[src/rtl/fetch_ctrl_if.sv]
// Fetch-stage control bundle: pc_sel encoding package plus the request/control interface.
// Perf counter signals exist only when FETCH_CTRL_PERF_EN is defined.
package fetch_ctrl_pkg;
  localparam int PC_SEL_WIDTH = 2;
  localparam logic [PC_SEL_WIDTH-1:0] PC_SEL_PLUS_FOUR = 2'd0;
  localparam logic [PC_SEL_WIDTH-1:0] PC_SEL_BRANCH    = 2'd1;
  localparam logic [PC_SEL_WIDTH-1:0] PC_SEL_STALL     = 2'd2;
endpackage

interface fetch_ctrl_if;
  import fetch_ctrl_pkg::*;

  logic                    br_taken_exe;
  logic                    stall_req;
  logic                    halt_req;
  logic                    resume;
  logic [PC_SEL_WIDTH-1:0] pc_sel;
  logic                    flush_decode;
  logic                    flush_exe;
  logic                    stall_decode;
  logic                    halted;
`ifdef FETCH_CTRL_PERF_EN
  logic [31:0]             perf_stall_cnt;
  logic [31:0]             perf_flush_cnt;
  logic [31:0]             perf_redirect_cnt;
`endif

  // Master is the pipeline raising requests; slave is the controller.
  modport master (
    output br_taken_exe, stall_req, halt_req, resume,
    input  pc_sel, flush_decode, flush_exe, stall_decode, halted
`ifdef FETCH_CTRL_PERF_EN
    , input perf_stall_cnt, perf_flush_cnt, perf_redirect_cnt
`endif
  );

  modport slave (
    input  br_taken_exe, stall_req, halt_req, resume,
    output pc_sel, flush_decode, flush_exe, stall_decode, halted
`ifdef FETCH_CTRL_PERF_EN
    , output perf_stall_cnt, perf_flush_cnt, perf_redirect_cnt
`endif
  );
endinterface

[src/rtl/fetch_ctrl.sv]
// Fetch sequencing controller: reset hold, branch redirect/flush window, halt, load-use stall.
// Optional performance counters are enabled with FETCH_CTRL_PERF_EN.
module fetch_ctrl
  import fetch_ctrl_pkg::*;
#(
  parameter int FLUSH_CYCLES      = 1,
  parameter int RESET_HOLD_CYCLES = 2
) (
  input  logic         clk,
  input  logic         rst_n,
  fetch_ctrl_if.slave  fc_if
);

  typedef enum logic [1:0] {HOLD, RUN, FLUSH, HALT} state_t;

  localparam logic [3:0] HOLD_RELOAD  = 4'(RESET_HOLD_CYCLES - 1);
  // The redirect cycle itself is the first flush cycle, so the window reload is one less.
  localparam logic [3:0] FLUSH_RELOAD = (FLUSH_CYCLES > 1) ? 4'(FLUSH_CYCLES - 2) : 4'd0;

  state_t                  state_q, state_d;
  logic [3:0]              cnt_q, cnt_d;
  logic [PC_SEL_WIDTH-1:0] pc_sel_d;
  logic                    flush_decode_d, flush_exe_d, stall_decode_d, halted_d;

  always_ff @(posedge clk or negedge rst_n) begin
    if (!rst_n) begin
      state_q <= HOLD;
      cnt_q   <= HOLD_RELOAD;
    end else begin
      state_q <= state_d;
      cnt_q   <= cnt_d;
    end
  end

  always_comb begin
    state_d        = state_q;
    cnt_d          = cnt_q;
    pc_sel_d       = PC_SEL_PLUS_FOUR;
    flush_decode_d = 1'b0;
    flush_exe_d    = 1'b0;
    stall_decode_d = 1'b0;
    halted_d       = 1'b0;
    case (state_q)
      HOLD: begin
        pc_sel_d       = PC_SEL_STALL;
        flush_decode_d = 1'b1;
        if (cnt_q == 4'd0) state_d = RUN;
        else               cnt_d   = cnt_q - 4'd1;
      end
      RUN: begin
        if (fc_if.br_taken_exe) begin
          pc_sel_d       = PC_SEL_BRANCH;
          flush_decode_d = 1'b1;
          flush_exe_d    = 1'b1;
          if (FLUSH_CYCLES > 1) begin
            state_d = FLUSH;
            cnt_d   = FLUSH_RELOAD;
          end
        end else if (fc_if.halt_req) begin
          pc_sel_d       = PC_SEL_STALL;
          flush_decode_d = 1'b1;
          state_d        = HALT;
        end else if (fc_if.stall_req) begin
          pc_sel_d       = PC_SEL_STALL;
          stall_decode_d = 1'b1;
          flush_exe_d    = 1'b1;
        end
      end
      FLUSH: begin
        flush_decode_d = 1'b1;
        // Halt/stall requests here come from squashed instructions.
        if (fc_if.br_taken_exe) begin
          pc_sel_d    = PC_SEL_BRANCH;
          flush_exe_d = 1'b1;
          cnt_d       = FLUSH_RELOAD;
        end else if (cnt_q == 4'd0) begin
          state_d = RUN;
        end else begin
          cnt_d = cnt_q - 4'd1;
        end
      end
      HALT: begin
        pc_sel_d       = PC_SEL_STALL;
        flush_decode_d = 1'b1;
        halted_d       = 1'b1;
        if (fc_if.resume) state_d = RUN;
      end
      default: begin
        state_d = HOLD;
        cnt_d   = HOLD_RELOAD;
      end
    endcase
  end

  assign fc_if.pc_sel       = pc_sel_d;
  assign fc_if.flush_decode = flush_decode_d;
  assign fc_if.flush_exe    = flush_exe_d;
  assign fc_if.stall_decode = stall_decode_d;
  assign fc_if.halted       = halted_d;

`ifdef FETCH_CTRL_PERF_EN
  logic [31:0] perf_stall_q, perf_flush_q, perf_redirect_q;

  always_ff @(posedge clk or negedge rst_n) begin
    if (!rst_n) begin
      perf_stall_q    <= 32'd0;
      perf_flush_q    <= 32'd0;
      perf_redirect_q <= 32'd0;
    end else begin
      if (state_q == RUN && stall_decode_d)
        perf_stall_q <= perf_stall_q + 32'd1;
      if (flush_decode_d && state_q != HOLD && state_q != HALT)
        perf_flush_q <= perf_flush_q + 32'd1;
      if (pc_sel_d == PC_SEL_BRANCH)
        perf_redirect_q <= perf_redirect_q + 32'd1;
    end
  end

  assign fc_if.perf_stall_cnt    = perf_stall_q;
  assign fc_if.perf_flush_cnt    = perf_flush_q;
  assign fc_if.perf_redirect_cnt = perf_redirect_q;
`endif

endmodule

[src/flat_wrapper.sv]
// flat-port wrapper written by rule: the top's interface ports become plain ports
module fetch_ctrl_flat import fetch_ctrl_pkg::*;
#(
  parameter int FLUSH_CYCLES      = 1,
  parameter int RESET_HOLD_CYCLES = 2
)
  (clk, rst_n, fc_if_br_taken_exe, fc_if_stall_req, fc_if_halt_req, fc_if_resume, fc_if_pc_sel, fc_if_flush_decode, fc_if_flush_exe, fc_if_stall_decode, fc_if_halted);
  fetch_ctrl_if fc_if_i ();
  input  logic clk;
  input  logic rst_n;
  input wire logic [$bits(fc_if_i.br_taken_exe)-1:0] fc_if_br_taken_exe;
  input wire logic [$bits(fc_if_i.stall_req)-1:0] fc_if_stall_req;
  input wire logic [$bits(fc_if_i.halt_req)-1:0] fc_if_halt_req;
  input wire logic [$bits(fc_if_i.resume)-1:0] fc_if_resume;
  output wire logic [$bits(fc_if_i.pc_sel)-1:0] fc_if_pc_sel;
  output wire logic [$bits(fc_if_i.flush_decode)-1:0] fc_if_flush_decode;
  output wire logic [$bits(fc_if_i.flush_exe)-1:0] fc_if_flush_exe;
  output wire logic [$bits(fc_if_i.stall_decode)-1:0] fc_if_stall_decode;
  output wire logic [$bits(fc_if_i.halted)-1:0] fc_if_halted;
  assign fc_if_i.br_taken_exe = fc_if_br_taken_exe;
  assign fc_if_i.stall_req = fc_if_stall_req;
  assign fc_if_i.halt_req = fc_if_halt_req;
  assign fc_if_i.resume = fc_if_resume;
  assign fc_if_pc_sel = fc_if_i.pc_sel;
  assign fc_if_flush_decode = fc_if_i.flush_decode;
  assign fc_if_flush_exe = fc_if_i.flush_exe;
  assign fc_if_stall_decode = fc_if_i.stall_decode;
  assign fc_if_halted = fc_if_i.halted;
  fetch_ctrl #(.FLUSH_CYCLES(FLUSH_CYCLES), .RESET_HOLD_CYCLES(RESET_HOLD_CYCLES)) u_core (.clk(clk), .rst_n(rst_n), .fc_if(fc_if_i));
endmodule
[config.mk]
export PLATFORM = ihp-sg13g2
export DESIGN_NAME = fetch_ctrl_flat
export DESIGN_NICKNAME = d
export VERILOG_FILES = /design/src/rtl/fetch_ctrl_if.sv /design/src/rtl/fetch_ctrl.sv /design/src/flat_wrapper.sv
export SDC_FILE = /design/constraint.sdc
export NUM_CORES = 1
export LEC_CHECK = 0
export BUFFER_PORTS_ARGS = -buffer_cell sg13g2_buf_1
export CORE_AREA = 24 24 87 90
export DETAILED_ROUTE_END_ITERATION = 12
export DIE_AREA = 0 0 111 114
export PLACE_DENSITY = 0.33
export SETUP_SLACK_MARGIN = 0.5
export SLEW_MARGIN = 15
export SYNTH_ARGS = -nofsm -noshare
export SYNTH_HDL_FRONTEND = slang
export SYNTH_SLANG_ARGS = --single-unit
[constraint.sdc]
create_clock -name clk -period 0.8 [get_ports clk]
set_input_delay 0.08 -clock clk [delete_from_list [all_inputs] [get_ports clk]]
set_output_delay 0.08 -clock clk [all_outputs]
set_load 0.005 [all_outputs]
==> results of run 1 <==
sequential cells by signal, indices dropped and copies added (netlist names):
register	cells
u_core.state_q	2
u_core.cnt_q	4
cell type report:
class | instances | area [sq um]
fill | 281 | 2841
inverter | 6 | 32.66
clock buffer | 4 | 34.47
sequential | 6 | 303.0
multi-input combinational | 33 | 353.8
timing repair buffer | 28 | 237.7
through the flow:
stage / instances / cell area, sq um / hold slack [ps]
2_1_floorplan: 46 / 678.6 / 177.0
3_3_place_gp: 59 / 771.1 / 312.9
3_5_place_dp: 59 / 771.1 / 318.5
4_1_cts: 75 / 945.3 / 171.0
5_1_grt: 77 / 961.6 / 189.4
6_report: 77 / 961.6 / 169.8
layer usage:
metal | track usage, % | vias up | wire, microns | share of wire (%)
Metal1 | - | 221 | - | -
Metal3 | 2.984 | 4 | 710 | 43
Metal2 | 5.322 | 158 | 926 | 56
Metal5 | 0 | - | 0 | 0
Metal4 | 0 | 0 | 15 | 0.91
where the power goes:
group          switching [mW]  internal [mW]
clock                  0.0717         0.0877
combinational          0.0389         0.0546
sequential            0.00316          0.385
total                   0.114          0.527
logic make-up after synthesis:
group	after synthesis
flops	6
simple gates	20
compound gates	13
buf+inv	7
cell usage after synthesis:
cell type / n
nor3_1: 1
nor2_1: 3
a22oi_1: 2
or3_2: 1
a21o_1: 1
nor3_2: 1
or3_1: 1
nand2_1: 3
o21ai_1: 6
or4_1: 1
nor2b_2: 1
nand2b_2: 1
a21oi_1: 4
inv_1: 6
nand2b_1: 3
and2_1: 3
and3_1: 1
buf_2: 1
dfrbpq_1: 6
worst min-delay path, delay by kind of cell:
kind | cells | cell delay, ps
buf+inv | 1 | 70
compound gates | 2 | 130
cells in the final DEF (no fill, tap or decap):
| cell | instances |
|---|---|
| nand2_2 | 2 |
| o21ai_1 | 6 |
| a22oi_1 | 2 |
| or3_1 | 1 |
| nand2b_1 | 3 |
| buf_8 | 1 |
| and2_1 | 3 |
| inv_1 | 6 |
| nand2b_2 | 1 |
| dfrbpq_1 | 1 |
| nor2b_2 | 1 |
| or3_2 | 1 |
| nor2_1 | 2 |
| dfrbpq_2 | 5 |
| buf_1 | 18 |
| a21oi_1 | 3 |
| nor3_2 | 2 |
| nor2_2 | 1 |
| nand2_1 | 1 |
| buf_2 | 13 |
| and3_1 | 1 |
| a21oi_2 | 1 |
| or4_1 | 1 |
| a21o_1 | 1 |
path summary, 6_finish.rpt:
path / slack, ps / end / startpoint / cells past startpoint
min: 170 / u_core.state_q[1] / fc_if_halt_req / 3
max: -6 / fc_if_pc_sel[0] / u_core.state_q[1] / 5
max reg2reg: 20 / u_core.cnt_q[2] / u_core.state_q[0] / 5
min in group asynchronous: 240 / u_core.cnt_q[1] / rst_n / 1
max in group asynchronous: 530 / u_core.cnt_q[0] / rst_n / 1
min reg2reg: 310 / u_core.cnt_q[3] / u_core.cnt_q[3] / 1
timing repair:
item	CTS	global route
pin swaps	8	1
setup buffers	12	2
gates resized for setup	16	1
gates cloned	0	0
endpoints found under the setup margin	12	12
endpoints found under the hold margin	0	0
==> qor.yml, run 1 <==
worst_setup_path:
  worst-path-buf-inv: 2
  crit_required_ps: 720
  cp.arrival_ps: 730
  worstSetupPathType: "reg -> out"
  path_max_fanout: 4
  path_cells: "nand2b_1 > buf_2 > nand2b_1 > and2_1 > buf_2"
  cp_top_family: "simple AND/OR/NAND/NOR gates"
  cp-start-kind: "flip-flop"
  cpMaxStageDelayCell: "dfrbpq_2"
  cp-end-kind: "output pin"
  cpPeakStageDelay_ps: 200
clocking:
  root_buffer: "buf_2"
  worstSkewPairLatency_ps: 150
  cts_tree: "built"
  cts-buffers-inserted: 3
  holdBufCountCts: 0
  cts_buffer_depth: 2
  clock_sinks: 6
  h-tree-depth: 1
  clkTransAtPathRegs_ps: 40
synth:
  synth_comb_area_leader: "simple AND/OR/NAND/NOR gates"
  synth_xor_area_share_pct: 0
  synth_top_area_cell: "dfrbpq_1"
  syn-num-nets: 52
  synth-simple-area-share_pct: 30.79
  synth_compound_area_share_pct: 18.79
  syn_area_per_cell_sq_um: 14.48
  muxShareOfSynthArea_pct: 0
  synth_top_area_share_pct: 44.15
  synth.distinct_cells: 19
  synth_cells: 46
  ys_seq_elements: 6
  synth_area_leaders: "dfrbpq_1 (44%), o21ai_1 (8.2%), a21oi_1 (5.5%)"
  seq_area_frac_synth_pct: 44.15
  yosys_warnings: 1
  synth_area_sq_um: 665.9
grt:
  grt_pass1_vias: 404
  grt_max_degree: 9
  grtUsageTotal_pct: 1.997
  grt_pass1_wl_microns: 2606
  antenna_found_initial: 0
  grt_remaining_overflow: 0
worst_hold_path:
  hold_class: "in -> reg"
floorplanning:
  tap_cells: 0
  io_pins: 12
  initial_utilization_pct: 17.51
  die_x_microns: 111
  core_area_sq_um: 3803
  die_area_sq_um: 12650
  die_h_microns: 114
  row_count: 16
sta:
  tightest_slew_ps: 179.0
  worst_slack_ps: -5.717
  max_freq_mhz: 1241
  hold_viol_final: 0
  drv_fanout: 0
  grt_setup_unrepaired: "yes"
  skew_ps: 5.248
  final.period_utilization_pct: 100.7
  fin_crit_ps: 805.7
  slew_headroom_pct: 92.86
  fin_tns_setup_ps: -5.717
  setup_violations: 1
  drv_slew: 0
power:
  powerDensity_nw_per_um2: 666.9
  leakagePower_nw: 178.7
  peakVddDrop_uv: 2078
  finalPower_uw: 641.3
flow_run:
  cap_violations: 0
detailed_routing:
  wirelength_microns: 1652
  vias_per_cell: 4.974
  ant_nets: 0
  remaining_drc_errors: 0
  dr_total_vias: 383
  drtIter0Drc: 28
  wl_per_cell_microns: 21.45
  drtPass1Iterations: 4
status:
  violations: "negative setup slack"
  status: "finished with violations"
finish:
  nets: 84
  utilization_pct: 25.29
  diodes: 0
  syn_to_final_growth_pct: 44.41
  drive_gt1_share_pct: 36.36
place:
  dp_slack_ps: 68.80
  place.gp.congestion: 0.4624
  dp.final_hpwl_microns: 1181
  port_buffers: 11
(Power assumes the default switching activity.)
==> inputs of run 2 (changes only) <==
--- a/config.mk
+++ b/config.mk
@@ -5,11 +5,11 @@
 export SDC_FILE = /design/constraint.sdc
 export NUM_CORES = 1
 export LEC_CHECK = 0
-export BUFFER_PORTS_ARGS = -buffer_cell sg13g2_buf_1
 export CORE_AREA = 24 24 87 90
 export DETAILED_ROUTE_END_ITERATION = 12
 export DIE_AREA = 0 0 111 114
-export PLACE_DENSITY = 0.33
+export DONT_BUFFER_PORTS = 1
+export PLACE_DENSITY = 0.3
 export SETUP_SLACK_MARGIN = 0.5
 export SLEW_MARGIN = 15
 export SYNTH_ARGS = -nofsm -noshare
==> run 2 against run 1 <==
The flow finishes with violations (negative hold slack). Combinational power shrank 49%. Maximum frequency grew 6.9%. Sequential share of layout area grew 3.7 points. Design area shrank 11%. Global-route usage shrank 0.066 points. Wire length grew 0.91%. Clock skew grew 3.0 ps.
==> qor.yml, run 2 (synthesized netlist as in run 1, its figures left out) <==
clocking:
  root_buffer: "buf_2"
  cts_buffer_depth: 2  # unchanged
  cts-buffers-inserted: 3  # unchanged
  clock_sinks: 6  # unchanged
  cts_tree: "built"
  h-tree-depth: 1  # unchanged
  clkTransAtPathRegs_ps: 50  # about the same
  worstSkewPairLatency_ps: 150  # about the same
place:
  dp.final_hpwl_microns: 1146  # -2.9%
  placed_cell_area_sq_um: 676.8  # -12%
  post-place-cells: 46  # -22%
  port_buffers: 0  # -11
  place.gp.congestion: 0.4829  # +4.4%
finish:
  multi_input_area_sq_um: 361.1  # +2.1%
  reg_top3: "u_core.cnt_q: 4 flops, u_core.state_q: 2 flops"
  layout_common_cells: "buf_1 (13), inv_1 (6), o21ai_1 (6), buf_2 (6), dfrbpq_2 (5)"
  nFillCells: 291  # +3.6%
  syn_to_final_growth_pct: 29.16
  nets: 72  # -14%
  final-instance-count-excl-fill: 65  # -16%
  seqCellArea_sq_um: 303.0  # unchanged
  layout_commonest_cell: "buf_1"
  drive_gt1_share_pct: 35.38  # -0.98 points
  regMostFlops: "u_core.cnt_q"
  diodes: 0  # unchanged
  stdcell_area_sq_um: 860.0  # -11%
  largest_reg_flops: 4  # unchanged
floorplanning:
  io_pins: 12  # unchanged
  die_area_sq_um: 12650  # unchanged
  row_count: 16  # unchanged
  core_area_sq_um: 3803  # unchanged
  die_x_microns: 111  # unchanged
  initial_utilization_pct: 17.51  # unchanged
  tap_cells: 0  # unchanged
  die_h_microns: 114  # unchanged
worst_setup_path:
  worstSetupPathType: "reg -> out"
  cp_top_family: "simple AND/OR/NAND/NOR gates"
  r2r_cells: 4  # -1
  crit_required_ps: 720  # about the same
  cp-start-kind: "flip-flop"
  cpPeakStageDelay_ps: 190  # about the same
  path_cells: "nor2b_2 > nand2b_1 > and2_1"
  path_depth: 3  # -2
  worst-path-buf-inv: 0  # -2
  cpMaxStageDelayCell: "dfrbpq_2"
  cp.arrival_ps: 670  # -60 ps
  cp-end-kind: "output pin"
  path_max_fanout: 5  # +1
detailed_routing:
  remaining_drc_errors: 0  # unchanged
  wl_per_cell_microns: 25.65  # +20%
  dr_total_vias: 363  # -5.2%
  vias_per_cell: 5.585  # +12%
  ant_nets: 0  # unchanged
  drtIter0Drc: 37  # +32%
  wirelength_microns: 1667  # +0.91%
  drtPass1Iterations: 2  # -2
sta:
  tightest_slew_ps: 113.6  # -65.38 ps
  slew_headroom_pct: 95.47  # +2.6 points
  skew_ps: 8.267  # +3.019 ps
  setup_violations: 0  # -1
  fin_crit_ps: 753.5  # -52.25 ps
  drv_fanout: 0  # unchanged
  final.period_utilization_pct: 94.18  # -6.5 points
  grt_setup_unrepaired: "yes"
  hold_viol_final: 1  # +1
  max_freq_mhz: 1327  # +6.9%
  drv_slew: 0  # unchanged
  holdWs_ps: -6.814  # -176.6 ps
power:
  share_comb_of_total_power_pct: 8.0  # -6.6 points
  peakVddDrop_uv: 2990  # +44%
  leakagePower_nw: 183.2  # +2.5%
  seqPwrFrac_pct: 64.7  # +4.2 points
  switchingPower_uw: 99.95  # -12%
  pwr-share-clk_pct: 27.3  # +2.4 points
  powerDensity_nw_per_um2: 695.6  # +4.3%
  p_int_uw: 498.1  # -5.5%
  swShare_pct: 16.71  # -1.0 points
status:
  violations: "negative hold slack"
  status: "finished with violations"
flow_run:
  cap_violations: 0  # unchanged
worst_hold_path:
  hold_class: "in -> reg"
  holdPathStages: 1  # -2
grt:
  grt_max_degree: 11  # +2
  grtUsageTotal_pct: 1.931  # -0.066 points
  grt_remaining_overflow: 0  # unchanged
  grt_pass1_vias: 387  # -4.2%
  grt_pass1_wl_microns: 2462  # -5.5%
  antenna_found_initial: 0  # unchanged
## run 2: cell count changes in the layout (fill, tap and decap cells not counted)
cell and delta:
a21oi_1 -1, and2_1 -1, buf_1 -5, buf_4 +1, buf_8 -1, a21oi_2 +1
buf_2 -7, and2_2 +1
## run 2: routing by layer
layer	GRT usage (%)	part of all wire, %	wire (microns)	vias up
Metal4	0	0.18	3	0
Metal1	-	-	-	196
Metal5	0	0	0	-
Metal2	4.705	53	890	165
Metal3	3.211	46	773	2
## run 2: repair_timing
item                                    4_1_cts  5_1_grt
setup buffers                                13        2
gates resized for setup                       6        4
endpoints found under the setup margin       12       12
hold endpoints to repair                      1        1
pin swaps                                     8        3
## run 2: worst paths after layout
kind                               startpoint           endpoint  slack [ps]
setup / recovery            u_core.state_q[1]    fc_if_pc_sel[0]          50
hold / removal             fc_if_br_taken_exe    u_core.cnt_q[1]          -7
setup reg to reg            u_core.state_q[0]    u_core.cnt_q[2]          50
hold reg to reg               u_core.cnt_q[3]    u_core.cnt_q[3]         310
max in group asynchronous               rst_n  u_core.state_q[1]         750
min in group asynchronous               rst_n    u_core.cnt_q[3]          20
## run 2: metrics by stage
stage / power [mW] / utilization (%) / hold WS, ps / worst slack (ps) / TNS (ps)
floorplan: 0.4295 / - / 177.0 / 118.8 / 0
global placement: 0.4383 / 17.80 / 173.3 / 30.72 / 0
detailed placement: 0.4364 / 17.80 / 169.2 / 45.91 / 0
CTS: 0.6039 / 22.04 / -5.916 / 28.75 / 0
global route: 0.6190 / 22.61 / -15.38 / -19.80 / -40.66
finish: 0.5983 / 22.61 / -6.814 / 46.54 / 0
## run 2: cell type report
class / instances / share of cell area [%]
multi-input cells: 33 / 41.98
flip-flops and latches: 6 / 35.23
repair buffers: 16 / 14.98
clock buffers: 4 / 4.008
inverters: 6 / 3.797
## run 2: power by group through the flow
stage | Sequential (mW) | Clock (mW) | Combinational, mW
after global routing | 0.388 | 0.176 | 0.0552
after detailed placement | 0.394 | 0 | 0.0429
final | 0.387 | 0.163 | 0.0479
after global placement | 0.393 | 0 | 0.0453
after floorplan | 0.392 | 0 | 0.0373
after CTS | 0.387 | 0.169 | 0.0481
## run 2: worst register-to-register path, stage by stage (launching register included)
cell      delay (ps)
dfrbpq_2         200
nand2b_2         150
buf_4            110
o21ai_1           90
a22oi_1           80
